This run uses the IHP SG13G2 PDK with a modified .lib file. The gates' delay, capacitance and power values were changed, so the results differ from those of the original IHP SG13G2. The other PDK files (.lef, .gds, wire RC) are unchanged.

[config.mk]
export PLATFORM = ihp-sg13g2
export DESIGN_NAME = if_id_stage
export DESIGN_NICKNAME = d
export VERILOG_FILES = /design/src/rtl/if_id_stage_pkg.sv /design/src/rtl/if_id_stage.sv
export SDC_FILE = /design/constraint.sdc
export NUM_CORES = 1
export LEC_CHECK = 0
export BUFFER_PORTS_ARGS = -buffer_cell sg13g2_buf_4
export CAP_MARGIN = 20
export CORE_MARGIN = 25
export CORE_UTILIZATION = 60
export CTS_BUF_LIST = sg13g2_buf_4
export DETAILED_ROUTE_END_ITERATION = 8
export LIB_FILES = /design/modified/sg13g2_stdcell_typ_1p20V_25C.lib
export PLACE_DENSITY_LB_ADDON = 0.08
export REMOVE_ABC_BUFFERS = 1
export SETUP_SLACK_MARGIN = 0.5
export SYNTH_ARGS = -nofsm -noshare
export SYNTH_HDL_FRONTEND = slang
export SYNTH_SLANG_ARGS = --single-unit
[constraint.sdc]
create_clock -name ifi_clk -period 1.41 [get_ports ifi_clk]
set_input_delay 0.2115 -clock ifi_clk [delete_from_list [all_inputs] [get_ports ifi_clk]]
set_output_delay 0.2115 -clock ifi_clk [all_outputs]
set_load 0.02 [all_outputs]
[src/rtl/if_id_stage_pkg.sv]
// ============================================================================
// if_id_stage_pkg : shared widths, bubble encoding and IF/ID skid state type
// Revision 1.0
// ============================================================================
`default_nettype none

package if_id_stage_pkg;

  localparam int DATA_W = 16;
  localparam logic [DATA_W-1:0] NOP_INSTR = 16'h0800;

  typedef enum logic [0:0] {
    ST_RUN  = 1'b0,
    ST_HOLD = 1'b1
  } ifid_state_e;

endpackage

`default_nettype wire

[src/rtl/if_id_stage.sv]
// ============================================================================
// if_id_stage : IF/ID pipeline register with stall, flush, bubble insertion
//               and a one-entry skid register for words fetched during stall
// Revision 1.0
// ============================================================================
`default_nettype none

module if_id_stage
  import if_id_stage_pkg::*;
(
  input  logic              ifi_clk,
  input  logic              ifi_rst,
  input  logic [DATA_W-1:0] ifi_pc,
  input  logic [DATA_W-1:0] ifi_instr,
  input  logic              ifi_fetch_valid,
  input  logic              ifi_ram2_busy,
  input  logic              ifi_stall,
  input  logic              ifi_flush,
  output logic [DATA_W-1:0] ifo_pc,
  output logic [DATA_W-1:0] ifo_pc_plus1,
  output logic [DATA_W-1:0] ifo_instr,
  output logic              ifo_valid,
  output logic              ifo_keep,
  output logic [15:0]       ifo_fetch_cnt
);

  ifid_state_e       state_q, state_d;
  logic [DATA_W-1:0] skid_pc_q, skid_pc_d;
  logic [DATA_W-1:0] skid_instr_q, skid_instr_d;
  logic [DATA_W-1:0] pc_q, pc_d;
  logic [DATA_W-1:0] pc_plus1_q, pc_plus1_d;
  logic [DATA_W-1:0] instr_q, instr_d;
  logic              valid_q, valid_d;
  logic [15:0]       cnt_q, cnt_d;
  logic              w_take;

  assign w_take = ifi_fetch_valid & ~ifi_ram2_busy;

  always_comb begin
    state_d      = state_q;
    skid_pc_d    = skid_pc_q;
    skid_instr_d = skid_instr_q;
    pc_d         = pc_q;
    pc_plus1_d   = pc_plus1_q;
    instr_d      = instr_q;
    valid_d      = valid_q;
    cnt_d        = cnt_q;

    if (ifi_flush) begin
      instr_d      = NOP_INSTR;
      valid_d      = 1'b0;
      skid_pc_d    = '0;
      skid_instr_d = NOP_INSTR;
      state_d      = ST_RUN;
    end else if (ifi_stall) begin
      // Park the word fetch is presenting so the PC can be held without losing it.
      if (state_q == ST_RUN && w_take) begin
        skid_pc_d    = ifi_pc;
        skid_instr_d = ifi_instr;
        state_d      = ST_HOLD;
      end
    end else if (state_q == ST_HOLD) begin
      pc_d       = skid_pc_q;
      pc_plus1_d = skid_pc_q + DATA_W'(1);
      instr_d    = skid_instr_q;
      valid_d    = 1'b1;
      cnt_d      = cnt_q + 16'd1;
      state_d    = ST_RUN;
    end else if (w_take) begin
      pc_d       = ifi_pc;
      pc_plus1_d = ifi_pc + DATA_W'(1);
      instr_d    = ifi_instr;
      valid_d    = 1'b1;
      cnt_d      = cnt_q + 16'd1;
    end else begin
      instr_d = NOP_INSTR;
      valid_d = 1'b0;
    end
  end

  always_ff @(posedge ifi_clk) begin
    if (ifi_rst) begin
      state_q      <= ST_RUN;
      skid_pc_q    <= '0;
      skid_instr_q <= NOP_INSTR;
      pc_q         <= '0;
      pc_plus1_q   <= DATA_W'(1);
      instr_q      <= NOP_INSTR;
      valid_q      <= 1'b0;
      cnt_q        <= 16'd0;
    end else begin
      state_q      <= state_d;
      skid_pc_q    <= skid_pc_d;
      skid_instr_q <= skid_instr_d;
      pc_q         <= pc_d;
      pc_plus1_q   <= pc_plus1_d;
      instr_q      <= instr_d;
      valid_q      <= valid_d;
      cnt_q        <= cnt_d;
    end
  end

  // A flush lets fetch redirect immediately, so keep is suppressed.
  assign ifo_keep      = ~ifi_flush & (ifi_stall | (state_q == ST_HOLD) | ifi_ram2_busy);
  assign ifo_pc        = pc_q;
  assign ifo_pc_plus1  = pc_plus1_q;
  assign ifo_instr     = instr_q;
  assign ifo_valid     = valid_q;
  assign ifo_fetch_cnt = cnt_q;

endmodule

`default_nettype wire

[ihp-sg13g2_excerpts/config.mk]
# From ihp-sg13g2/config.mk (excerpt)
# A value set with ?= is a default, which the design's own settings replace.
export DONT_USE_CELLS += \
sg13g2_lgcp_1 \
sg13g2_sighold \
sg13g2_slgcp_1 \
sg13g2_dfrbp_2
export CORE_MARGIN ?= 17.5
export PLACE_DENSITY ?= 0.65
export MIN_ROUTING_LAYER    ?= Metal2
export MAX_ROUTING_LAYER    ?= Metal5
[ihp-sg13g2_excerpts/tech.lef]
# From ihp-sg13g2/lef/sg13g2_tech.lef (excerpt)
LAYER Metal2
  TYPE ROUTING ;
  DIRECTION VERTICAL ;
  PITCH 0.48 ;
  WIDTH 0.20 ;
END Metal2
LAYER Metal3
  TYPE ROUTING ;
  DIRECTION HORIZONTAL ;
  PITCH 0.42 ;
  WIDTH 0.20 ;
END Metal3
LAYER Metal4
  TYPE ROUTING ;
  DIRECTION VERTICAL ;
  PITCH 0.48 ;
  WIDTH 0.20 ;
END Metal4
LAYER Metal5
  TYPE ROUTING ;
  DIRECTION HORIZONTAL ;
  PITCH 0.42 ;
  WIDTH 0.20 ;
END Metal5
# From ihp-sg13g2/lef/sg13g2_stdcell.lef (excerpt)
SITE CoreSite
  CLASS CORE ;
  SIZE 0.48 BY 3.78 ;
END CoreSite
[ihp-sg13g2_excerpts/setRC.tcl]
# From ihp-sg13g2/setRC.tcl (excerpt)
# Resistance in kohm and capacitance in pF, per um of wire. Final timing uses extracted values instead.
set_layer_rc -layer Metal2 -resistance 2.53519E-03 -capacitance 1.69121E-04
set_layer_rc -layer Metal3 -resistance 1.54329E-03 -capacitance 1.82832E-04
set_layer_rc -layer Metal4 -resistance 6.31424E-04 -capacitance 1.66454E-04
set_layer_rc -layer Metal5 -resistance 6.84051E-04 -capacitance 8.57431E-05
set_wire_rc -signal -resistance 2.07259E-03 -capacitance 1.73072E-04
set_wire_rc -clock -resistance 2.48603E-03 -capacitance 1.44812E-04
[ihp-sg13g2_excerpts/modified/cells.lib]
/* modified .lib (not the original values) */
/* An excerpt, not the whole library; the values are the modified ones that the flow read. It holds,
   for a selection of cell families, the type with the most instances after synthesis (run 1). Some
   cells of the worst setup path after synthesis (run 1) are included. Delay tables are given for
   some arcs of that path, cut to the rows and columns near its slews and loads. Where several
   tables fit an arc's edges, the slowest sets its delay; tables that set no delay on this path are
   left out. The other tables are samples, cut to their first index points. Other cells, attributes
   and tables are omitted. */
/* /design/modified/sg13g2_stdcell_typ_1p20V_25C.lib (modified) */
library (sg13g2_stdcell_typ_1p20V_25C) {
  delay_model : table_lookup;
  capacitive_load_unit (1,pf);
  leakage_power_unit : "1pW";
  time_unit : "1ns";
  voltage_unit : "1V";
  nom_voltage : 1.2;
  power_lut_template (POWER_7x7ds1) {
    variable_1 : input_transition_time;
    variable_2 : total_output_net_capacitance;
  }
  lu_table_template (TIMING_DELAY_7x7ds1) {
    variable_1 : input_net_transition;
    variable_2 : total_output_net_capacitance;
  }
  power_lut_template (passive_POWER_7x1ds1) {
    variable_1 : input_transition_time;
  }
  cell (sg13g2_a21oi_1) {
    area : 9.072;
    cell_leakage_power : 145.386;
    pin (Y) {
      direction : "output";
      function : "!((A1*A2)+B1)";
      max_capacitance : 0.3;
      timing () {
        related_pin : "A1";
        timing_sense : negative_unate;
        timing_type : combinational;
        cell_rise (TIMING_DELAY_7x7ds1) {
          index_1 ("0.0186, 0.0966");
          index_2 ("0.001, 0.0234, 0.039");
          values ( \
            "0.0239242, 0.0911385, 0.137055", \
            "0.0370504, 0.107693, 0.153826" \
          );
        }
      }
      internal_power () {
        related_pin : "B1";
        rise_power (POWER_7x7ds1) {
          index_1 ("0.0186, 0.0966");
          index_2 ("0.001, 0.0234");
          values ( \
            "0.00196225, 0.00235377", \
            "0.00191024, 0.00213601" \
          );
        }
      }
    }
    pin (A1) {
      direction : "input";
      capacitance : 0.00274267;
      rise_capacitance : 0.00271719;
      fall_capacitance : 0.00276815;
    }
    pin (A2) {
      direction : "input";
      capacitance : 0.00277504;
      rise_capacitance : 0.0028172;
      fall_capacitance : 0.00273288;
    }
    pin (B1) {
      direction : "input";
      capacitance : 0.00261924;
      rise_capacitance : 0.00268341;
      fall_capacitance : 0.00255509;
    }
  }
  cell (sg13g2_and2_1) {
    area : 9.072;
    cell_leakage_power : 125.225;
    pin (X) {
      direction : "output";
      function : "(A*B)";
      max_capacitance : 0.3;
      timing () {
        related_pin : "B";
        timing_sense : positive_unate;
        timing_type : combinational;
        cell_rise (TIMING_DELAY_7x7ds1) {
          index_1 ("0.0186, 0.0966, 0.174");
          index_2 ("0.001, 0.0234, 0.039");
          values ( \
            "0.0503137, 0.099192, 0.130141", \
            "0.0722652, 0.121704, 0.152693", \
            "0.0872306, 0.13752, 0.168549" \
          );
        }
      }
    }
    pin (A) {
      direction : "input";
      capacitance : 0.00256799;
      rise_capacitance : 0.00256981;
      fall_capacitance : 0.00256615;
    }
    pin (B) {
      direction : "input";
      capacitance : 0.00256148;
      rise_capacitance : 0.00261539;
      fall_capacitance : 0.00250757;
    }
  }
  cell (sg13g2_and4_1) {
    area : 14.5152;
    pin (X) {
      direction : "output";
      function : "(A*B*C*D)";
      max_capacitance : 0.3;
      timing () {
        related_pin : "B";
        timing_sense : positive_unate;
        timing_type : combinational;
        cell_rise (TIMING_DELAY_7x7ds1) {
          index_1 ("0.0186, 0.0966");
          index_2 ("0.001, 0.0234");
          values ( \
            "0.0905839, 0.149666", \
            "0.111503, 0.170787" \
          );
        }
      }
    }
    pin (A) {
      direction : "input";
      capacitance : 0.00239347;
      rise_capacitance : 0.00237996;
      fall_capacitance : 0.00240697;
    }
    pin (B) {
      direction : "input";
      capacitance : 0.00252075;
      rise_capacitance : 0.00255556;
      fall_capacitance : 0.00248592;
    }
    pin (C) {
      direction : "input";
      capacitance : 0.0025161;
      rise_capacitance : 0.00256032;
      fall_capacitance : 0.00247188;
    }
    pin (D) {
      direction : "input";
      capacitance : 0.00252414;
      rise_capacitance : 0.00257789;
      fall_capacitance : 0.00247038;
    }
  }
  cell (sg13g2_buf_1) {
    area : 7.2576;
    cell_leakage_power : 126.865;
    pin (X) {
      direction : "output";
      function : "A";
      max_capacitance : 0.3;
    }
    pin (A) {
      direction : "input";
      capacitance : 0.00233129;
      rise_capacitance : 0.00236151;
      fall_capacitance : 0.00230107;
    }
  }
  cell (sg13g2_buf_8) {
    area : 23.5872;
    pin (X) {
      direction : "output";
      function : "A";
      max_capacitance : 2.4;
      timing () {
        related_pin : "A";
        timing_sense : positive_unate;
        timing_type : combinational;
        cell_rise (TIMING_DELAY_7x7ds1) {
          index_1 ("0.0186, 0.0966");
          index_2 ("0.001, 0.1872, 0.312");
          values ( \
            "0.0340809, 0.0785137, 0.105273", \
            "0.0571439, 0.102294, 0.128962" \
          );
        }
      }
    }
    pin (A) {
      direction : "input";
      capacitance : 0.00882275;
      rise_capacitance : 0.00897012;
      fall_capacitance : 0.0086754;
    }
  }
  cell (sg13g2_dfrbpq_1) {
    area : 48.9888;
    cell_leakage_power : 490.095;
    pin (Q) {
      direction : "output";
      function : "IQ";
      max_capacitance : 0.3;
      timing () {
        related_pin : "CLK";
        timing_sense : non_unate;
        timing_type : rising_edge;
        cell_rise (TIMING_DELAY_7x7ds1) {
          index_1 ("0.0186, 0.0966, 0.174");
          index_2 ("0.001, 0.0234");
          values ( \
            "0.090661, 0.128502", \
            "0.112452, 0.150627", \
            "0.12734, 0.165445" \
          );
        }
      }
    }
    pin (CLK) {
      direction : "input";
      capacitance : 0.00193878;
      rise_capacitance : 0.00207854;
      fall_capacitance : 0.00177571;
      internal_power () {
        rise_power (passive_POWER_7x1ds1) {
          index_1 ("0.0186, 0.0966, 0.174");
          values ( \
            "0.0109363, 0.0105539, 0.01058" \
          );
        }
      }
    }
    pin (D) {
      direction : "input";
      capacitance : 0.000993734;
      rise_capacitance : 0.000986671;
      fall_capacitance : 0.0010008;
    }
    pin (RESET_B) {
      direction : "input";
      capacitance : 0.00356066;
      rise_capacitance : 0.00356761;
      fall_capacitance : 0.00355487;
    }
    ff (IQ,IQN) {
      clear : "RESET_B'";
      clocked_on : "CLK";
      next_state : "D";
    }
  }
  cell (sg13g2_inv_1) {
    area : 5.4432;
    cell_leakage_power : 59.853;
    pin (Y) {
      direction : "output";
      function : "!(A)";
      max_capacitance : 0.3;
      timing () {
        related_pin : "A";
        timing_sense : negative_unate;
        timing_type : combinational;
        cell_rise (TIMING_DELAY_7x7ds1) {
          index_1 ("0.0186, 0.0966, 0.174");
          index_2 ("0.001, 0.0234, 0.039");
          values ( \
            "0.0111049, 0.0458443, 0.069194", \
            "0.02151, 0.0687847, 0.0930647", \
            "0.026708, 0.0869562, 0.114068" \
          );
        }
      }
    }
    pin (A) {
      direction : "input";
      capacitance : 0.0026954;
      rise_capacitance : 0.00274405;
      fall_capacitance : 0.00264677;
    }
  }
  cell (sg13g2_mux2_1) {
    area : 18.144;
    cell_leakage_power : 288.217;
    pin (X) {
      direction : "output";
      function : "(!S*A0)+(S*A1)";
      max_capacitance : 0.3;
      timing () {
        related_pin : "S";
        timing_sense : positive_unate;
        timing_type : combinational;
        when : "(!A0 * A1)";
        cell_fall (TIMING_DELAY_7x7ds1) {
          index_1 ("0.0186, 0.0966");
          index_2 ("0.001, 0.0234");
          values ( \
            "0.0898317, 0.144505", \
            "0.115138, 0.170001" \
          );
        }
      }
    }
    pin (A0) {
      direction : "input";
      capacitance : 0.00239127;
      rise_capacitance : 0.00242779;
      fall_capacitance : 0.00235475;
    }
    pin (A1) {
      direction : "input";
      capacitance : 0.00248076;
      rise_capacitance : 0.00251713;
      fall_capacitance : 0.0024444;
    }
    pin (S) {
      direction : "input";
      capacitance : 0.00434327;
      rise_capacitance : 0.00438307;
      fall_capacitance : 0.00430347;
    }
  }
  cell (sg13g2_mux2_2) {
    area : 19.9584;
    pin (X) {
      direction : "output";
      function : "(!S*A0)+(S*A1)";
      max_capacitance : 0.6;
      timing () {
        related_pin : "A0";
        timing_sense : positive_unate;
        timing_type : combinational;
        cell_rise (TIMING_DELAY_7x7ds1) {
          index_1 ("0.0186, 0.0966");
          index_2 ("0.001, 0.0468, 0.078");
          values ( \
            "0.0747095, 0.139242, 0.175938", \
            "0.105982, 0.170886, 0.207522" \
          );
        }
      }
    }
    pin (A0) {
      direction : "input";
      capacitance : 0.00238399;
      rise_capacitance : 0.00241793;
      fall_capacitance : 0.00235004;
    }
    pin (A1) {
      direction : "input";
      capacitance : 0.00247273;
      rise_capacitance : 0.0025068;
      fall_capacitance : 0.00243867;
    }
    pin (S) {
      direction : "input";
      capacitance : 0.00433627;
      rise_capacitance : 0.0043762;
      fall_capacitance : 0.00429635;
    }
  }
  cell (sg13g2_nand2_1) {
    area : 7.2576;
    cell_leakage_power : 65.8089;
    pin (Y) {
      direction : "output";
      function : "!(A*B)";
      max_capacitance : 0.3;
      internal_power () {
        related_pin : "B";
        rise_power (POWER_7x7ds1) {
          index_1 ("0.0186, 0.0966");
          index_2 ("0.001, 0.0234");
          values ( \
            "0.00170715, 0.00183627", \
            "0.00157364, 0.00171714" \
          );
        }
      }
    }
    pin (A) {
      direction : "input";
      capacitance : 0.00245304;
      rise_capacitance : 0.00248849;
      fall_capacitance : 0.00241759;
    }
    pin (B) {
      direction : "input";
      capacitance : 0.0025314;
      rise_capacitance : 0.00263163;
      fall_capacitance : 0.00243117;
    }
  }
  cell (sg13g2_nand2b_1) {
    area : 9.072;
    pin (Y) {
      direction : "output";
      function : "!(!A_N*B)";
      max_capacitance : 0.3;
      timing () {
        related_pin : "A_N";
        timing_sense : positive_unate;
        timing_type : combinational;
        cell_fall (TIMING_DELAY_7x7ds1) {
          index_1 ("0.0186, 0.0966");
          index_2 ("0.001, 0.0234");
          values ( \
            "0.0501202, 0.126949", \
            "0.0758865, 0.15319" \
          );
        }
      }
    }
    pin (A_N) {
      direction : "input";
      capacitance : 0.00190585;
      rise_capacitance : 0.00193129;
      fall_capacitance : 0.00188042;
    }
    pin (B) {
      direction : "input";
      capacitance : 0.00257156;
      rise_capacitance : 0.00267215;
      fall_capacitance : 0.00247098;
    }
  }
  cell (sg13g2_nand3_1) {
    area : 9.072;
    pin (Y) {
      direction : "output";
      function : "!(A*B*C)";
      max_capacitance : 0.3;
      timing () {
        related_pin : "B";
        timing_sense : negative_unate;
        timing_type : combinational;
        cell_fall (TIMING_DELAY_7x7ds1) {
          index_1 ("0.0186, 0.0966");
          index_2 ("0.001, 0.0234");
          values ( \
            "0.0426518, 0.150914", \
            "0.0634407, 0.178452" \
          );
        }
      }
    }
    pin (A) {
      direction : "input";
      capacitance : 0.0024478;
      rise_capacitance : 0.00247838;
      fall_capacitance : 0.00241723;
    }
    pin (B) {
      direction : "input";
      capacitance : 0.00255807;
      rise_capacitance : 0.00264767;
      fall_capacitance : 0.00246846;
    }
    pin (C) {
      direction : "input";
      capacitance : 0.00253229;
      rise_capacitance : 0.00263521;
      fall_capacitance : 0.00242938;
    }
  }
  cell (sg13g2_nor2_1) {
    area : 7.2576;
    cell_leakage_power : 81.265;
    pin (Y) {
      direction : "output";
      function : "!(A+B)";
      max_capacitance : 0.3;
      timing () {
        related_pin : "A";
        timing_sense : negative_unate;
        timing_type : combinational;
        cell_rise (TIMING_DELAY_7x7ds1) {
          index_1 ("0.0186, 0.0966");
          index_2 ("0.001, 0.0234");
          values ( \
            "0.0322999, 0.133146", \
            "0.0505202, 0.157111" \
          );
        }
      }
    }
    pin (A) {
      direction : "input";
      capacitance : 0.00240214;
      rise_capacitance : 0.00237962;
      fall_capacitance : 0.00242465;
    }
    pin (B) {
      direction : "input";
      capacitance : 0.00230606;
      rise_capacitance : 0.00236429;
      fall_capacitance : 0.00224782;
    }
  }
  cell (sg13g2_o21ai_1) {
    area : 9.072;
    cell_leakage_power : 163.366;
    pin (Y) {
      direction : "output";
      function : "!((A1+A2)*B1)";
      max_capacitance : 0.3;
      timing () {
        related_pin : "A1";
        timing_sense : negative_unate;
        timing_type : combinational;
        cell_rise (TIMING_DELAY_7x7ds1) {
          index_1 ("0.0186, 0.0966");
          index_2 ("0.001, 0.0234");
          values ( \
            "0.0360944, 0.120759", \
            "0.0514881, 0.138257" \
          );
        }
      }
    }
    pin (A1) {
      direction : "input";
      capacitance : 0.00313554;
      rise_capacitance : 0.00322169;
      fall_capacitance : 0.0030494;
    }
    pin (A2) {
      direction : "input";
      capacitance : 0.00310676;
      rise_capacitance : 0.00328061;
      fall_capacitance : 0.0029329;
    }
    pin (B1) {
      direction : "input";
      capacitance : 0.00298496;
      rise_capacitance : 0.00306865;
      fall_capacitance : 0.00290127;
    }
  }
  cell (sg13g2_or3_1) {
    area : 12.7008;
    cell_leakage_power : 135.335;
    pin (X) {
      direction : "output";
      function : "(A+B+C)";
      max_capacitance : 0.3;
      timing () {
        related_pin : "A";
        timing_sense : positive_unate;
        timing_type : combinational;
        cell_rise (TIMING_DELAY_7x7ds1) {
          index_1 ("0.0186, 0.0966, 0.174");
          index_2 ("0.001, 0.0234, 0.039");
          values ( \
            "0.0361516, 0.0740303, 0.0985079", \
            "0.0590475, 0.0971471, 0.121602", \
            "0.0746138, 0.113325, 0.137759" \
          );
        }
      }
    }
    pin (A) {
      direction : "input";
      capacitance : 0.00230886;
      rise_capacitance : 0.00231828;
      fall_capacitance : 0.00229946;
    }
    pin (B) {
      direction : "input";
      capacitance : 0.00224959;
      rise_capacitance : 0.0022823;
      fall_capacitance : 0.00221688;
    }
    pin (C) {
      direction : "input";
      capacitance : 0.00213874;
      rise_capacitance : 0.00222446;
      fall_capacitance : 0.00205303;
    }
  }
  cell (sg13g2_tiehi) {
    area : 7.2576;
    cell_leakage_power : 53.4208;
    pin (L_HI) {
      direction : "output";
      function : "1";
    }
  }
  cell (sg13g2_xor2_1) {
    area : 14.5152;
    cell_leakage_power : 279.074;
    pin (X) {
      direction : "output";
      function : "(A^B)";
      max_capacitance : 0.3;
      timing () {
        related_pin : "A";
        timing_sense : non_unate;
        timing_type : combinational;
        cell_rise (TIMING_DELAY_7x7ds1) {
          index_1 ("0.0186, 0.0966");
          index_2 ("0.001, 0.0234");
          values ( \
            "0.0452192, 0.146814", \
            "0.0672515, 0.172301" \
          );
        }
      }
    }
    pin (A) {
      direction : "input";
      capacitance : 0.00586018;
      rise_capacitance : 0.00592992;
      fall_capacitance : 0.00579042;
    }
    pin (B) {
      direction : "input";
      capacitance : 0.00523832;
      rise_capacitance : 0.00532111;
      fall_capacitance : 0.00515554;
    }
  }
}
Results with the modified .lib:
* Word-level counts from Yosys, hierarchy flattened
Cells that the tools add are included.
** Word-level totals
- Bits in registers :: 98
- Bits of input ports :: 38
- Output and inout port bits :: 66
** Cells by class
- Add/sub/neg operators :: 3
- Mux-type cells :: 10
- Bitwise gates (word level) :: 8
- Reductions and logical operators :: 6
** Operator list (count)
- 2-to-1 mux 16 bit :: 8
- adder 16 x 1 -> 16 bit, second input constant :: 3
- NOT 1 bit :: 4
- AND reduction 3 bit :: 1
- OR reduction 3 bit :: 1
- bitwise AND 1 bit :: 2
- 2-to-1 mux 1 bit :: 2
- OR 1 bit :: 2
- AND reduction 2 bit :: 1
- nonzero test 2 bit :: 1
- OR reduction 2 bit :: 1
- logical AND 1 bit :: 1

* Longest topological paths before layout
Gate-level depths: netlist (run 1).
- Depth after elaboration :: 4
- Gate-level depth with buffers :: 10
- Depth with buffers taken out :: 6

* Worst setup path before layout (run 1)
Ideal clock, no wire load.
- Kind :: input port to flip-flop
- Start :: input ifi_pc[3]
- End :: register pc_plus1_q[11] (netlist: ifo_pc_plus1[11])
- Setup time :: 0.068 ns
- Data arrival time :: 0.807 ns
- Required time :: 1.342 ns
- Setup slack :: 0.535 ns
- Cell stages on the path :: 8
- Cells stage by stage :: mux2_2 > and2_1 > buf_4 > and4_1 > buf_8 > nand3_1 > mux2_1 > nand2b_1
** On the way
- Longest elaborated chain between the ends :: 3
** Ends and longest elaborated chain
- start: declaration :: line if_id_stage.sv:13 : input logic [DATA_W-1:0] ifi_pc,
- adder 16 x 1 -> 16 bit :: line if_id_stage.sv:71 : pc_plus1_d = ifi_pc + DATA_W'(1);
- 2-to-1 mux 16 bit :: line if_id_stage.sv:69 : end else if (w_take) begin
- 2-to-1 mux 16 bit :: line if_id_stage.sv:62 : end else if (state_q == ST_HOLD) begin
- end signal: assignment :: line if_id_stage.sv:96 : pc_plus1_q <= pc_plus1_d;
- end: declaration :: line if_id_stage.sv:31 : logic [DATA_W-1:0] pc_plus1_q, pc_plus1_d;
No other way between the ends. The select of a mux whose other input is x is not followed.
A chain may end at the register's enable or synchronous reset.

* Worst setup path after layout (run 1)
- Start :: register state_q
- End :: register pc_plus1_q[11] (netlist: ifo_pc_plus1[11])
** On the way
- Longest elaborated chain between the ends :: 2
- Elaborated cells on any way between the ends :: 3
- Classes of those cells :: mux (1); reduce/logical (2)
** Ends and longest elaborated chain
- start: declaration :: line if_id_stage.sv:27 : ifid_state_e state_q, state_d;
- start signal: assignment :: line if_id_stage.sv:92 : state_q <= state_d;
- nonzero test 2 bit (no source line)
- AND reduction 3 bit (no source line)
Parallel ways exist; a longest one is shown, timed or not.

* Cells and area after synthesis (run 1), for the excerpt's cell types
** Instances and area
- dfrbpq_1 :: count 98, total area 4800.9 µm²
- nand2_1 :: count 84, total area 609.6 µm²
- a21oi_1 :: count 52, total area 471.7 µm²
- nor2_1 :: count 49, total area 355.6 µm²
- buf_1 :: count 38, total area 275.8 µm²
- nand3_1 :: count 14, total area 127.0 µm²
- mux2_1 :: count 12, total area 217.7 µm²
- xor2_1 :: count 12, total area 174.2 µm²
- nand2b_1 :: count 11, total area 99.8 µm²
- inv_1 :: count 11, total area 59.9 µm²
- and2_1 :: count 10, total area 90.7 µm²
- o21ai_1 :: count 9, total area 81.6 µm²
- and4_1 :: count 4, total area 58.1 µm²
- or3_1 :: count 2, total area 25.4 µm²
- buf_8 :: count 1, total area 23.6 µm²
- mux2_2 :: count 1, total area 20.0 µm²
- tiehi :: count 1, total area 7.3 µm²
- types not in the excerpt (14) :: count 118, total area 1349.9 µm²
- total :: count 527, total area 8848.8 µm²

* Slew, load and delay along the worst setup path after synthesis (run 1)
Ideal clock, no wire load.
** Launch
- Kind :: input port to flip-flop
- Input arrival :: 0.2115 ns
** Arcs
- mux2_2 :: timing arc A0 -> X, transitions rise -> rise, input transition 0.0000 ns, fanout 4, output load 0.0128 pF, cell delay 0.0838 ns
- and2_1 :: timing arc B -> X, transitions rise -> rise, input transition 0.0392 ns, fanout 1, output load 0.0040 pF, cell delay 0.0626 ns
- buf_4 :: timing arc A -> X, transitions rise -> rise, input transition 0.0219 ns, fanout 5, output load 0.0133 pF, cell delay 0.0504 ns
- and4_1 :: timing arc B -> X, transitions rise -> rise, input transition 0.0189 ns, fanout 1, output load 0.0090 pF, cell delay 0.1117 ns
- buf_8 :: timing arc A -> X, transitions rise -> rise, input transition 0.0439 ns, fanout 7, output load 0.0175 pF, cell delay 0.0455 ns
- nand3_1 :: timing arc B -> Y, transitions rise -> fall, input transition 0.0143 ns, fanout 2, output load 0.0086 pF, cell delay 0.0782 ns
- mux2_1 :: timing arc S -> X, transitions fall -> fall, input transition 0.0763 ns, fanout 1, output load 0.0019 pF, cell delay 0.1107 ns
- nand2b_1 :: timing arc A_N -> Y, transitions fall -> fall, input transition 0.0267 ns, fanout 1, output load 0.0010 pF, cell delay 0.0528 ns
** At the end point
- Data arrival time :: 0.8073 ns
- Required time :: 1.3421 ns
- Setup slack :: 0.5348 ns

Results with the modified .lib:
==> results of run 1 <==
[how the worst max path moves through the flow]
stage	slack [ns]	endpoint
5_1_grt	0.49	ifo_pc_plus1[11]
3_3_place_gp	0.39	ifo_fetch_cnt[8]
3_5_place_dp	0.34	skid_pc_q[0]
2_1_floorplan	0.05	skid_instr_q[11]
6_report	0.54	ifo_pc_plus1[11]
4_1_cts	0.50	ifo_pc_plus1[11]
[metal layers]
metal | part of all wire, % | GRT usage, % | vias to the layer above
Metal5 | 0.049 | 0 | -
Metal3 | 43 | 13.2 | 105
Metal4 | 2.8 | 0.233 | 4
Metal2 | 55 | 22.3 | 1915
Metal1 | - | - | 2228
[stage by stage]
stage	setup slack [ns]	area, um2
final	0.539	11400
after floorplan	0.0548	9170
after global routing	0.493	11400
after global placement	0.388	11000
after detailed placement	0.338	11000
after CTS	0.502	11400
[timing repair]
action / CTS / global route
setup buffers: 0 / 3
hold buffers: 0 / 0
cloned: 0 / 0
endpoints found under the setup margin: 32 / 32
pin swaps: 1 / 4
resized for setup: 3 / 9
[layout by cell type (no fill, tap or decap), drive strengths merged]
master | netlist | final
nand3 | 14 | 14
a22oi | 1 | 1
mux2 | 13 | 13
a21o | 5 | 5
and3 | 4 | 4
buf | 44 | 173
or2 | 2 | 2
xor2 | 12 | 12
nor3 | 35 | 35
tiehi | 1 | 98
nor4 | 4 | 4
and4 | 4 | 4
nand3b | 8 | 8
or3 | 2 | 2
a221oi | 18 | 18
inv | 11 | 25
a21oi | 52 | 52
nor2b | 20 | 20
o21ai | 9 | 9
nand2b | 11 | 11
dfrbpq | 98 | 98
nor2 | 49 | 49
nand4 | 5 | 5
nand2 | 84 | 84
xnor2 | 11 | 11
and2 | 10 | 10
[logic make-up (layout without fill, tap and decap cells)]
| group | count (synthesis) | after routing | synth area share [%] |
|---|---|---|---|
| simple gates | 252 | 252 | 24.1 |
| flops | 98 | 98 | 54.3 |
| compound gates | 85 | 85 | 10.0 |
| buf+inv | 55 | 198 | 5.04 |
| xor+xnor | 23 | 23 | 3.77 |
| mux | 13 | 13 | 2.69 |
| other cells | 1 | 98 | 0.0820 |
[where the power goes]
| part | internal [mW] | switching, mW |
|---|---|---|
| clock network | 0.434 | 0.530 |
| registers | 3.79 | 0.0226 |
| logic | 0.169 | 0.212 |
| total | 4.40 | 0.765 |
[layout make-up]
cell class                 instances  share of cell area, %
timing repair buffer             156                   16.5
clock inverter                    14                  0.667
tie                               98                   6.23
inverter                          11                  0.524
sequential                        98                   42.1
multi-input combinational        373                   31.9
clock buffer                      17                   2.16
[flip-flops by register name, indices dropped and copies added, names as in the netlist]
name / count
ifo_fetch_cnt: 16
ifo_instr: 16
ifo_pc: 16
ifo_pc_plus1: 16
ifo_valid: 1
skid_instr_q: 16
skid_pc_q: 16
state_q: 1
[critical path: stages, from the launching register on]
cell and delay (ns):
sg13g2_dfrbpq_2 0.12, sg13g2_buf_2 0.07, sg13g2_and4_1 0.10, sg13g2_a21o_2 0.06
sg13g2_and4_2 0.16, sg13g2_nand3_1 0.12, sg13g2_mux2_1 0.12, sg13g2_nand2b_1 0.06
==> metrics.txt, run 1 <==
# TYPE chip_impl_metric gauge
chip_impl_metric{name="power",unit="mW"} 5.16
chip_impl_metric{name="synth_area_per_cell",unit="um2"} 16.8
chip_impl_metric{name="drt_first_iter_violations",unit=""} 265
chip_impl_info{name="critical_path.reg2reg.endpoint",value="ifo_pc_plus1[11]"} 1
chip_impl_metric{name="worst_ep_required_time",unit="ns"} 1.51
chip_impl_metric{name="wl_metal2",unit="um"} 9980
chip_impl_metric{name="gr-usage-all-layers",unit="%"} 8.66
chip_impl_metric{name="grt_pass1_wl",unit="um"} 28800
chip_impl_metric{name="overall_die_area",unit="um2"} 29400
chip_impl_metric{name="yosys_warnings",unit=""} 1
chip_impl_metric{name="die_width",unit="um"} 171
chip_impl_info{name="rsz0062_at_grt",value="false"} 1
chip_impl_metric{name="drt_pass1_iterations",unit=""} 4
chip_impl_metric{name="final_cells",unit=""} 767
chip_impl_info{name="synth_top_cells_by_area",value="sg13g2_dfrbpq_1, sg13g2_nand2_1, sg13g2_a21oi_1, sg13g2_nor2_1, sg13g2_nor3_1"} 1
chip_impl_metric{name="place_hpwl",unit="um"} 14800
chip_impl_metric{name="areaGrowthSynthToFinish",unit="%"} 29.0
chip_impl_metric{name="yosys.cell_types.count",unit=""} 31
chip_impl_info{name="hold-path-endpoint",value="skid_instr_q[8]"} 1
chip_impl_metric{name="antenna_violations_before_repair",unit=""} 0
chip_impl_metric{name="synthDominantCellAreaShare",unit="%"} 54.3
chip_impl_info{name="cts_tree",value="built"} 1
chip_impl_metric{name="final.min_clock_period",unit="ns"} 0.871
chip_impl_metric{name="clock_path_buffers",unit=""} 2
chip_impl_metric{name="die_h",unit="um"} 171
chip_impl_metric{name="post-route-drc-count",unit=""} 0
chip_impl_info{name="yosys.cell_count.top_type",value="sg13g2_dfrbpq_1"} 1
chip_impl_metric{name="cts.htree.levels",unit=""} 4
chip_impl_metric{name="power.density",unit="nW/um2"} 452
chip_impl_metric{name="min_period_over_period",unit="%"} 61.8
chip_impl_info{name="status",value="complete, but fails checks"} 1
chip_impl_metric{name="post_synth_instance_area",unit="um2"} 8850
chip_impl_metric{name="route.detailed.vias_per_inst",unit=""} 5.54
chip_impl_metric{name="numClockSinks",unit=""} 98
chip_impl_info{name="root_buffer",value="sg13g2_buf_4"} 1
chip_impl_metric{name="synth-seq-cells",unit=""} 98
chip_impl_metric{name="maxCapViolCount",unit=""} 0
chip_impl_metric{name="metal3RoutedLength",unit="um"} 7810
chip_impl_metric{name="core-area",unit="um2"} 14200
chip_impl_metric{name="finish.net_count",unit=""} 793
chip_impl_info{name="hp-start",value="ifi_instr[8]"} 1
chip_impl_info{name="endpoint_kind",value="register"} 1
chip_impl_metric{name="drtAntennaViolNets",unit=""} 0
chip_impl_metric{name="synthCells",unit=""} 527
chip_impl_metric{name="routed_wl",unit="um"} 18300
chip_impl_metric{name="final.fill_count",unit=""} 559
chip_impl_metric{name="cts.clk_slew.worst_paths",unit="ns"} 0.03
chip_impl_metric{name="critPathArrivalTime",unit="ns"} 0.97
chip_impl_metric{name="max_freq",unit="GHz"} 1.15
chip_impl_metric{name="fp-row-count",unit=""} 31
chip_impl_metric{name="cts_inserted_buffers",unit=""} 17
chip_impl_info{name="reg2reg_from",value="state_q"} 1
chip_impl_metric{name="r2r.worst_path.cells",unit=""} 7
chip_impl_metric{name="synth-seq-area-share",unit="%"} 54.3
chip_impl_metric{name="register_area",unit="um2"} 4800
chip_impl_metric{name="io_buffer_count",unit=""} 103
chip_impl_info{name="worst_setup_path_startpoint",value="state_q"} 1
chip_impl_metric{name="setup_viol",unit=""} 0
chip_impl_metric{name="antenna_cells",unit=""} 0
chip_impl_metric{name="clock_tree_skew_after_final_layout",unit="ns"} 0.00525
chip_impl_metric{name="leakage",unit="nW"} 249
chip_impl_metric{name="timing.critical_path.fanout_max",unit=""} 7
chip_impl_metric{name="total_area_of_multi_input_combinational_cells",unit="um2"} 3640
chip_impl_metric{name="layout-drive-gt1-share",unit="%"} 17.3
chip_impl_info{name="synth_top_cell_by_area",value="sg13g2_dfrbpq_1"} 1
chip_impl_metric{name="vdd_drop_max",unit="mV"} 6.98
chip_impl_metric{name="worstHoldPathCells",unit=""} 3
chip_impl_metric{name="insertion_delay",unit="ns"} 0.17
chip_impl_info{name="synth_common_cells",value="sg13g2_dfrbpq_1, sg13g2_nand2_1, sg13g2_a21oi_1"} 1
chip_impl_metric{name="placed_cells_incl_taps",unit=""} 733
chip_impl_metric{name="globalplace.congestion",unit=""} 0.536
chip_impl_metric{name="worst_pin_slew",unit="ns"} 0.144
chip_impl_metric{name="vias_in_the_first_global_route",unit=""} 4355
chip_impl_metric{name="drt-wirelength-per-cell",unit="um"} 23.9
chip_impl_info{name="worst-setup-path-type",value="register to register"} 1
chip_impl_metric{name="global_route_overflow",unit=""} 0
chip_impl_metric{name="final-hold-violation-count",unit=""} 0
chip_impl_metric{name="final.hold.worst_slack",unit="ns"} 0.143
chip_impl_metric{name="dr_total_vias",unit=""} 4252
chip_impl_metric{name="setup_total_negative_slack",unit="ns"} 0
chip_impl_metric{name="initial_core_util",unit="%"} 62.4
chip_impl_metric{name="drv_fanout",unit=""} 1
chip_impl_info{name="holdCritPathClass",value="primary input to register"} 1
chip_impl_info{name="violated_checks",value="fanout limit"} 1
chip_impl_info{name="critical_path.startpoint_type",value="register"} 1
chip_impl_metric{name="nWellTaps",unit=""} 0
chip_impl_metric{name="post_layout_util",unit="%"} 80.6
chip_impl_metric{name="timing.final.max_slew_violations",unit=""} 0
chip_impl_metric{name="grt_start_max_net_pins",unit=""} 17
chip_impl_metric{name="detailroute.wirelength.metal4",unit="um"} 513
chip_impl_info{name="synth_ff_type",value="sg13g2_dfrbpq_1"} 1
chip_impl_metric{name="relSlewSlack",unit="%"} 94.3
chip_impl_metric{name="num_io_pins",unit=""} 104
chip_impl_metric{name="reg2reg_setup_slack",unit="ns"} 0.54
(Power assumes the default switching activity.)
==> inputs of run 2 (changes only) <==
CORE_UTILIZATION = 51   (was 60)
clock period = 0.8 ns   (was 1.41 ns; I/O delays follow)
Results with the modified .lib:
==> run 2 against run 1 <==
  * Die area is 12% higher
  * The flow finishes with violations (fanout limit, setup timing)
  * Critical path type unchanged
  * Wire length is 19% higher
  * Utilization up 0.48 points
  * Register-to-register slack got worse by 0.55 ns
  * Via count up 11%
  * Fmax increased by 7.1%
==> metrics.txt, run 2 (synthesis gave the netlist of run 1 again) <==
# TYPE chip_impl_metric gauge
chip_impl_info{name="status",value="complete, but fails checks"} 1
chip_impl_info{name="violated_checks",value="fanout limit, setup timing"} 1
chip_impl_metric{name="power.combinational.fraction",unit="%"} 9.7
chip_impl_info{name="holdCritPathClass",value="primary input to register"} 1
chip_impl_metric{name="initial_core_util",unit="%"} 52.5
chip_impl_metric{name="antenna_violations_before_repair",unit=""} 0
chip_impl_metric{name="clock_path_buffers",unit=""} 2
chip_impl_info{name="rsz0062_at_grt",value="true"} 1
chip_impl_metric{name="nWellTaps",unit=""} 0
chip_impl_metric{name="setup_viol",unit=""} 2
chip_impl_metric{name="numClockSinks",unit=""} 98
chip_impl_metric{name="core-area",unit="um2"} 16800
chip_impl_metric{name="register_area",unit="um2"} 4920
chip_impl_metric{name="worst_ep_required_time",unit="ns"} 0.90
chip_impl_info{name="worst-setup-path-type",value="register to register"} 1
chip_impl_metric{name="layout-drive-gt1-share",unit="%"} 32.1
chip_impl_metric{name="power_frac_seq",unit="%"} 71.7
chip_impl_metric{name="worst_pin_slew",unit="ns"} 0.133
chip_impl_info{name="worst_setup_path_startpoint",value="state_q"} 1
chip_impl_metric{name="timing.critical_path.fanout_max",unit=""} 4
chip_impl_metric{name="max_freq",unit="GHz"} 1.23
chip_impl_metric{name="post-place-ws",unit="ns"} -0.0865
chip_impl_info{name="root_buffer",value="sg13g2_buf_4"} 1
chip_impl_metric{name="drv_fanout",unit=""} 1
chip_impl_metric{name="leakage",unit="nW"} 331
chip_impl_metric{name="total_area_of_multi_input_combinational_cells",unit="um2"} 3860
chip_impl_metric{name="io_buffer_count",unit=""} 103
chip_impl_metric{name="overall_die_area",unit="um2"} 33000
chip_impl_metric{name="final.hold.worst_slack",unit="ns"} 0.0500
chip_impl_metric{name="die_width",unit="um"} 182
chip_impl_metric{name="die_h",unit="um"} 182
chip_impl_metric{name="reg2reg_setup_slack",unit="ns"} -0.01
chip_impl_info{name="most-common-layout-cells",value="sg13g2_buf_1, sg13g2_tiehi, sg13g2_buf_8, sg13g2_buf_4, sg13g2_nand2_1"} 1
chip_impl_metric{name="cts_inserted_buffers",unit=""} 17
chip_impl_metric{name="insertion_delay",unit="ns"} 0.17
chip_impl_metric{name="final_cell_area",unit="um2"} 13600
chip_impl_metric{name="intPower",unit="mW"} 7.96
chip_impl_metric{name="global_route_overflow",unit=""} 0
chip_impl_metric{name="final.min_clock_period",unit="ns"} 0.813
chip_impl_metric{name="areaGrowthSynthToFinish",unit="%"} 54.2
chip_impl_info{name="endpoint_kind",value="register"} 1
chip_impl_metric{name="power.clock.fraction",unit="%"} 18.7
chip_impl_info{name="layout.cells.most_common",value="sg13g2_buf_1"} 1
chip_impl_metric{name="drt_first_iter_violations",unit=""} 225
chip_impl_metric{name="power_switching",unit="mW"} 1.49
chip_impl_metric{name="post-route-drc-count",unit=""} 0
chip_impl_metric{name="vias_in_the_first_global_route",unit=""} 4854
chip_impl_metric{name="clock_tree_skew_after_final_layout",unit="ns"} 0.00500
chip_impl_info{name="endpoint",value="ifo_pc_plus1[11]"} 1
chip_impl_metric{name="switching_share",unit="%"} 15.8
chip_impl_metric{name="postCtsHoldBufs",unit=""} 0
chip_impl_metric{name="dpl-instance-area",unit="um2"} 11400
chip_impl_metric{name="drt_pass1_iterations",unit=""} 4
chip_impl_metric{name="cts.clk_slew.worst_paths",unit="ns"} 0.03
chip_impl_metric{name="power",unit="mW"} 9.45
chip_impl_info{name="critical_path.reg2reg.endpoint",value="ifo_pc_plus1[11]"} 1
chip_impl_metric{name="dr_total_vias",unit=""} 4707
chip_impl_info{name="cpMaxStageDelayCell",value="sg13g2_and4_2"} 1
chip_impl_metric{name="fp-row-count",unit=""} 34
chip_impl_metric{name="power.density",unit="nW/um2"} 692
chip_impl_info{name="reg2reg_from",value="state_q"} 1
chip_impl_metric{name="maxCapViolCount",unit=""} 0
chip_impl_metric{name="post-route-worst-setup-slack",unit="ns"} -0.0132
chip_impl_metric{name="drt-wirelength-per-cell",unit="um"} 24.3
chip_impl_metric{name="routed_wl",unit="um"} 21800
chip_impl_metric{name="globalplace.congestion",unit=""} 0.532
chip_impl_metric{name="final.fill_count",unit=""} 648
chip_impl_metric{name="final-hold-violation-count",unit=""} 0
chip_impl_metric{name="timing.final.max_slew_violations",unit=""} 0
chip_impl_metric{name="setup_total_negative_slack",unit="ns"} -0.0238
chip_impl_metric{name="gr-usage-all-layers",unit="%"} 8.60
chip_impl_metric{name="vdd_drop_max",unit="mV"} 8.60
chip_impl_metric{name="critPathMaxStageDelay",unit="ns"} 0.15
chip_impl_info{name="cts_tree",value="built"} 1
chip_impl_metric{name="min_period_over_period",unit="%"} 102
chip_impl_metric{name="route.detailed.vias_per_inst",unit=""} 5.25
chip_impl_metric{name="finish.net_count",unit=""} 922
chip_impl_metric{name="r2r.worst_path.cells",unit=""} 7
chip_impl_metric{name="antenna_cells",unit=""} 0
chip_impl_info{name="critical_path.cell_chain",value="buf_2 -> and4_1 -> a21o_1 -> and4_2 -> nand3_1 -> mux2_1 -> nand2b_1"} 1
chip_impl_metric{name="grt_start_max_net_pins",unit=""} 17
chip_impl_metric{name="num_io_pins",unit=""} 104
chip_impl_metric{name="grt_pass1_wl",unit="um"} 32900
chip_impl_metric{name="cts.htree.levels",unit=""} 4
chip_impl_info{name="critical_path.startpoint_type",value="register"} 1
chip_impl_metric{name="drtAntennaViolNets",unit=""} 0
chip_impl_metric{name="critPathArrivalTime",unit="ns"} 0.91
chip_impl_metric{name="relSlewSlack",unit="%"} 94.7
chip_impl_metric{name="place_hpwl",unit="um"} 15200
-- run 2: cell count changes in the layout (fill, tap and decap cells not counted), moves of 18 or more --
| cell | previous run | this run |
|---|---|---|
| sg13g2_buf_1 | 51 | 133 |
| sg13g2_buf_8 | 0 | 77 |
| sg13g2_dfrbpq_1 | 97 | 34 |
| sg13g2_dfrbpq_2 | 1 | 64 |
| sg13g2_buf_4 | 120 | 67 |
| sg13g2_buf_2 | 2 | 24 |
| sg13g2_nand2_1 | 84 | 66 |
| sg13g2_nand2_2 | 0 | 18 |
-- run 2: per-stage QoR --
stage                     util (%)  std cells
after floorplan                  -        580
after global placement        67.6        776
after detailed placement      67.6        776
after CTS                     78.7        868
after global routing          81.0        896
final                         81.0        896
-- run 2: cell type report --
type	count	area share (%)
Multi-Input combinational cell	373	28.3
Clock buffer	17	1.81
Timing Repair Buffer	285	27.6
Tie cell	98	5.21
Inverter	11	0.452
Sequential cell	98	36.0
Clock inverter	14	0.558
-- run 2: timing repair --
action                     CTS  global route
setup endpoints to repair  164           164
pin swaps                   22            17
resized for setup          201            42
setup buffers               61            28
-- run 2: power by group through the flow --
stage / clock network [mW] / logic (mW) / registers, mW
global route: 1.97 / 1.00 / 6.77
CTS: 1.78 / 0.847 / 6.76
floorplan: 0 / 0.252 / 6.81
finish: 1.76 / 0.915 / 6.77
detailed placement: 0 / 0.686 / 6.77
global placement: 0 / 0.674 / 6.77
-- run 2: worst min-delay path by stage --
stage	depth (start not counted)	slack, ns	end	startpoint
4_1_cts	3	0.04	skid_pc_q[8]	ifi_pc[8]
3_5_place_dp	2	0.15	ifo_pc[0]	ifo_pc[0]
5_1_grt	3	0.03	skid_instr_q[10]	ifi_instr[10]
6_report	3	0.05	skid_instr_q[10]	ifi_instr[10]
2_1_floorplan	1	0.15	ifo_pc[2]	ifi_rst
3_3_place_gp	2	0.15	ifo_pc[0]	ifo_pc[0]
-- run 2: critical path: cells and delay by family, from the launching register on --
| family | cells | cell delay (ns) |
|---|---|---|
| compound gates | 1 | 0.05 |
| buf+inv | 1 | 0.05 |
| flops | 1 | 0.12 |
| mux | 1 | 0.12 |
| simple gates | 4 | 0.41 |
-- run 2: per-layer routing --
metal	track usage (%)	vias up	routed length, um
Metal5	0	-	0
Metal4	0.0538	0	467
Metal3	11.9	80	8230
Metal2	23.7	2131	13100
Metal1	-	2496	-
==> inputs of run 3 (changes only) <==
CORE_UTILIZATION = 60   (was 51)
CTS_CLUSTER_DIAMETER = 50   (was default)
clock period = 1 ns   (was 0.8 ns; I/O delays follow)
Results with the modified .lib:
==> run 3 against run 2 <==
  * The flow now stops in global routing (5_1_grt)
  * Area after synthesis unchanged
  * Synthesized cell count unchanged
==> metrics.txt, run 3 <==
# TYPE chip_impl_metric gauge
chip_impl_metric{name="synth-seq-area-share",unit="%"} 54.3
chip_impl_metric{name="clock_path_buffers",unit=""} 2
chip_impl_info{name="status",value="stopped before the end"} 1
chip_impl_info{name="yosys.cell_count.top_type",value="sg13g2_dfrbpq_1"} 1
chip_impl_info{name="crit_endpoint",value="ifo_pc_plus1[9]$_SDFFE_PP0P_/D"} 1
chip_impl_info{name="synth_top_cells_by_area",value="sg13g2_dfrbpq_1, sg13g2_nand2_1, sg13g2_a21oi_1, sg13g2_nor2_1, sg13g2_nor3_1"} 1
chip_impl_metric{name="die_h",unit="um"} 171
chip_impl_metric{name="io_buffer_count",unit=""} 103
chip_impl_metric{name="numClockSinks",unit=""} 98
chip_impl_metric{name="die_width",unit="um"} 171
chip_impl_metric{name="synth-seq-cells",unit=""} 98
chip_impl_metric{name="cts_inserted_buffers",unit=""} 17
chip_impl_info{name="synth_top_cell_by_area",value="sg13g2_dfrbpq_1"} 1
chip_impl_metric{name="post-place-ws",unit="ns"} 0.0360
chip_impl_metric{name="synthDominantCellAreaShare",unit="%"} 54.3
chip_impl_metric{name="post_synth_instance_area",unit="um2"} 8850
chip_impl_info{name="synth_common_cells",value="sg13g2_dfrbpq_1, sg13g2_nand2_1, sg13g2_a21oi_1"} 1
chip_impl_info{name="error_line",value="[ERROR DPL-0038] Utilization greater than 100%, impossible to legalize"} 1
chip_impl_metric{name="grt_start_max_net_pins",unit=""} 17
chip_impl_info{name="worstEpCategory",value="register input"} 1
chip_impl_metric{name="yosys_warnings",unit=""} 1
chip_impl_metric{name="cts.htree.levels",unit=""} 4
chip_impl_metric{name="yosys.cell_types.count",unit=""} 31
chip_impl_metric{name="synthCells",unit=""} 527
chip_impl_metric{name="fp-row-count",unit=""} 31
chip_impl_metric{name="globalplace.congestion",unit=""} 0.533
chip_impl_metric{name="initial_core_util",unit="%"} 62.4
chip_impl_info{name="root_buffer",value="sg13g2_buf_4"} 1
chip_impl_metric{name="synth_area_per_cell",unit="um2"} 16.8
chip_impl_info{name="synth_ff_type",value="sg13g2_dfrbpq_1"} 1
chip_impl_metric{name="place_hpwl",unit="um"} 14800
chip_impl_info{name="last-stage-reached",value="global routing (5_1_grt)"} 1
chip_impl_metric{name="num_io_pins",unit=""} 104
run 3: per-stage QoR:
step           instance area [um2]  std cells  util [%]
2_1_floorplan                 9170        580         -
3_3_place_gp                 11000        734      77.9
3_5_place_dp                 11000        734      77.9
4_1_cts                      12800        834      90.1
run 3: cells by family after synthesis:
logic type	Yosys count	share of synthesized area, %
other cells	1	0.0820
mux	13	2.69
simple gates	252	24.1
compound gates	85	10.0
flops	98	54.3
buf+inv	55	5.04
xor+xnor	23	3.77
run 3: what timing repair did:
item / in CTS
endpoints found under the setup margin: 117
resized for setup: 142
setup buffers: 69
hold buffers: 0
pin swaps: 32
==> inputs of run 4 (changes only) <==
CORE_UTILIZATION = 40   (was 60)
CTS_BUF_LIST = default   (was sg13g2_buf_4)
CTS_CLUSTER_DIAMETER = default   (was 50)
PLACE_DENSITY_LB_ADDON = 0.15   (was 0.08)
SETUP_SLACK_MARGIN = default   (was 0.5)
Results with the modified .lib:
==> run 4 against run 3 <==
  * The flow now finishes, with violations (fanout limit)
==> metrics.txt, run 4 (synthesis gave the netlist of run 1 again) <==
# TYPE chip_impl_metric gauge
chip_impl_info{name="status",value="complete, but fails checks"} 1
chip_impl_info{name="violated_checks",value="fanout limit"} 1
chip_impl_metric{name="final.hold.worst_slack",unit="ns"} 0.0643
chip_impl_info{name="critical_path.cell_chain",value="buf_2 -> and4_1 -> a21o_1 -> and4_1 -> nand3_1 -> mux2_1 -> nand2b_1"} 1
chip_impl_metric{name="fp-row-count",unit=""} 38
chip_impl_metric{name="wl_metal2",unit="um"} 9780
chip_impl_info{name="worst-setup-path-type",value="register to register"} 1
chip_impl_info{name="holdCritPathClass",value="primary input to register"} 1
chip_impl_metric{name="post-cts-setup-buffer-count",unit=""} 0
chip_impl_metric{name="clock_path_buffers",unit=""} 2
chip_impl_metric{name="vias_in_the_first_global_route",unit=""} 4404
chip_impl_info{name="cts_tree",value="built"} 1
chip_impl_metric{name="numClockSinks",unit=""} 98
chip_impl_metric{name="drtAntennaViolNets",unit=""} 0
chip_impl_metric{name="critical_path.n_buffers_inverters",unit=""} 1
chip_impl_metric{name="cts.clk_slew.worst_paths",unit="ns"} 0.02
chip_impl_metric{name="insertion_delay",unit="ns"} 0.18
chip_impl_metric{name="final-hold-violation-count",unit=""} 0
chip_impl_metric{name="setup_viol",unit=""} 0
chip_impl_metric{name="clock_tree_skew_after_final_layout",unit="ns"} 0.0220
chip_impl_metric{name="maxCapViolCount",unit=""} 0
chip_impl_metric{name="cts.htree.levels",unit=""} 4
chip_impl_metric{name="metal3RoutedLength",unit="um"} 8760
chip_impl_metric{name="global_route_overflow",unit=""} 0
chip_impl_metric{name="worst_pin_slew",unit="ns"} 0.154
chip_impl_metric{name="dr_total_vias",unit=""} 4181
chip_impl_metric{name="drt_first_iter_violations",unit=""} 219
chip_impl_metric{name="max_freq",unit="GHz"} 1.07
chip_impl_metric{name="power.density",unit="nW/um2"} 782
chip_impl_metric{name="min_period_over_period",unit="%"} 93.0
chip_impl_metric{name="cts_inserted_buffers",unit=""} 17
chip_impl_metric{name="route.detailed.vias_per_inst",unit=""} 5.43
chip_impl_metric{name="io_buffer_count",unit=""} 103
chip_impl_metric{name="vdd_drop_max",unit="mV"} 25.1
chip_impl_metric{name="num_io_pins",unit=""} 104
chip_impl_metric{name="post-place-ws",unit="ns"} 0.0322
chip_impl_metric{name="die_width",unit="um"} 199
chip_impl_metric{name="worst_ep_required_time",unit="ns"} 1.12
chip_impl_metric{name="post-route-worst-setup-slack",unit="ns"} 0.0695
chip_impl_info{name="rsz0062_at_grt",value="false"} 1
chip_impl_metric{name="globalplace.congestion",unit=""} 0.529
chip_impl_metric{name="place_hpwl",unit="um"} 15100
chip_impl_metric{name="setup_total_negative_slack",unit="ns"} 0
chip_impl_metric{name="antenna_cells",unit=""} 0
chip_impl_metric{name="areaGrowthSynthToFinish",unit="%"} 35.4
chip_impl_info{name="root_buffer",value="sg13g2_buf_8"} 1
chip_impl_metric{name="finish.net_count",unit=""} 796
chip_impl_metric{name="antenna_violations_before_repair",unit=""} 0
chip_impl_metric{name="relSlewSlack",unit="%"} 93.9
chip_impl_metric{name="grt_pass1_wl",unit="um"} 29400
chip_impl_metric{name="overall_die_area",unit="um2"} 39500
chip_impl_metric{name="initial_core_util",unit="%"} 41.7
chip_impl_metric{name="timing.final.max_slew_violations",unit=""} 0
chip_impl_metric{name="leakage",unit="nW"} 623
chip_impl_info{name="most-common-layout-cells",value="sg13g2_buf_4, sg13g2_dfrbpq_1, sg13g2_tiehi, sg13g2_nand2_1, sg13g2_buf_1"} 1
chip_impl_metric{name="nWellTaps",unit=""} 0
chip_impl_metric{name="grt_start_max_net_pins",unit=""} 17
chip_impl_metric{name="timing.critical_path.fanout_max",unit=""} 8
chip_impl_metric{name="drt-wirelength-per-cell",unit="um"} 24.4
chip_impl_metric{name="critPathMaxStageDelay",unit="ns"} 0.17
chip_impl_metric{name="gr-usage-all-layers",unit="%"} 6.61
chip_impl_metric{name="routed_wl",unit="um"} 18800
chip_impl_info{name="cpMaxStageDelayCell",value="sg13g2_and4_1"} 1
chip_impl_metric{name="final.min_clock_period",unit="ns"} 0.930
chip_impl_info{name="critical_path.startpoint_type",value="register"} 1
chip_impl_metric{name="detailroute.wirelength.metal4",unit="um"} 265
chip_impl_info{name="crit_path_leading_delay_family",value="simple AND/OR/NAND/NOR gates"} 1
chip_impl_metric{name="layout-drive-gt1-share",unit="%"} 17.0
chip_impl_metric{name="drt_pass1_iterations",unit=""} 4
chip_impl_metric{name="post-route-drc-count",unit=""} 0
chip_impl_metric{name="die_h",unit="um"} 199
chip_impl_info{name="path_common_cell",value="sg13g2_and4_1"} 1
chip_impl_metric{name="drv_fanout",unit=""} 1
chip_impl_info{name="endpoint_kind",value="register"} 1
chip_impl_info{name="layout.cells.most_common",value="sg13g2_buf_4"} 1
chip_impl_metric{name="critPathArrivalTime",unit="ns"} 1.05
chip_impl_metric{name="core-area",unit="um2"} 21200
-- run 4: what timing repair did --
item / in CTS / in global routing
hold endpoints to repair: 0 / 1
gates resized for setup: 0 / 3
setup endpoints to repair: 0 / 12
hold buffers: 0 / 1
-- run 4: final timing paths --
check	from	endpoint	slack, ns	cells after the start
setup / recovery	state_q	ifo_pc_plus1[11]	0.07	7
hold / removal	ifi_pc[13]	skid_pc_q[13]	0.06	3
setup reg to reg	state_q	ifo_pc_plus1[11]	0.07	7
hold reg to reg	ifo_pc[0]	ifo_pc[0]	0.16	2
-- run 4: worst reg2reg max path, stage by stage (launching register included) --
cell	delay (ns)
sg13g2_dfrbpq_1	0.14
sg13g2_buf_2	0.08
sg13g2_and4_1	0.10
sg13g2_a21o_1	0.08
sg13g2_and4_1	0.17
sg13g2_nand3_1	0.12
sg13g2_mux2_1	0.12
sg13g2_nand2b_1	0.06
-- run 4: report_power, final --
group	switching (mW)	total, mW	internal [mW]
logic	0.295	0.539	0.243
clock network	1.10	3.43	2.33
registers	0.0304	5.39	5.36
-- run 4: through the flow --
stage,power (mW),area [um2],instances,util (%)
after floorplan,5.65,9170,580,-
after global placement,5.95,11100,738,52.2
after detailed placement,5.95,11100,738,52.2
after CTS,9.43,11900,769,56.2
after global routing,9.69,12000,770,56.4
final,9.36,12000,770,56.4
-- run 4: layout make-up --
type                       instances  area [um2]
fill                            1178        9260
sequential                        98        4800
multi-input combinational        373        3610
timing repair buffer             159        1940
clock buffer                      31         851
tie                               98         711
inverter                          11        59.9
-- run 4: routing by layer --
metal / up-vias / share of wire [%] / global-route usage [%]
Metal4: 0 / 1.4 / 0
Metal5: - / 0 / 0
Metal3: 50 / 47 / 11.0
Metal1: 2248 / - / -
Metal2: 1883 / 52 / 16.0
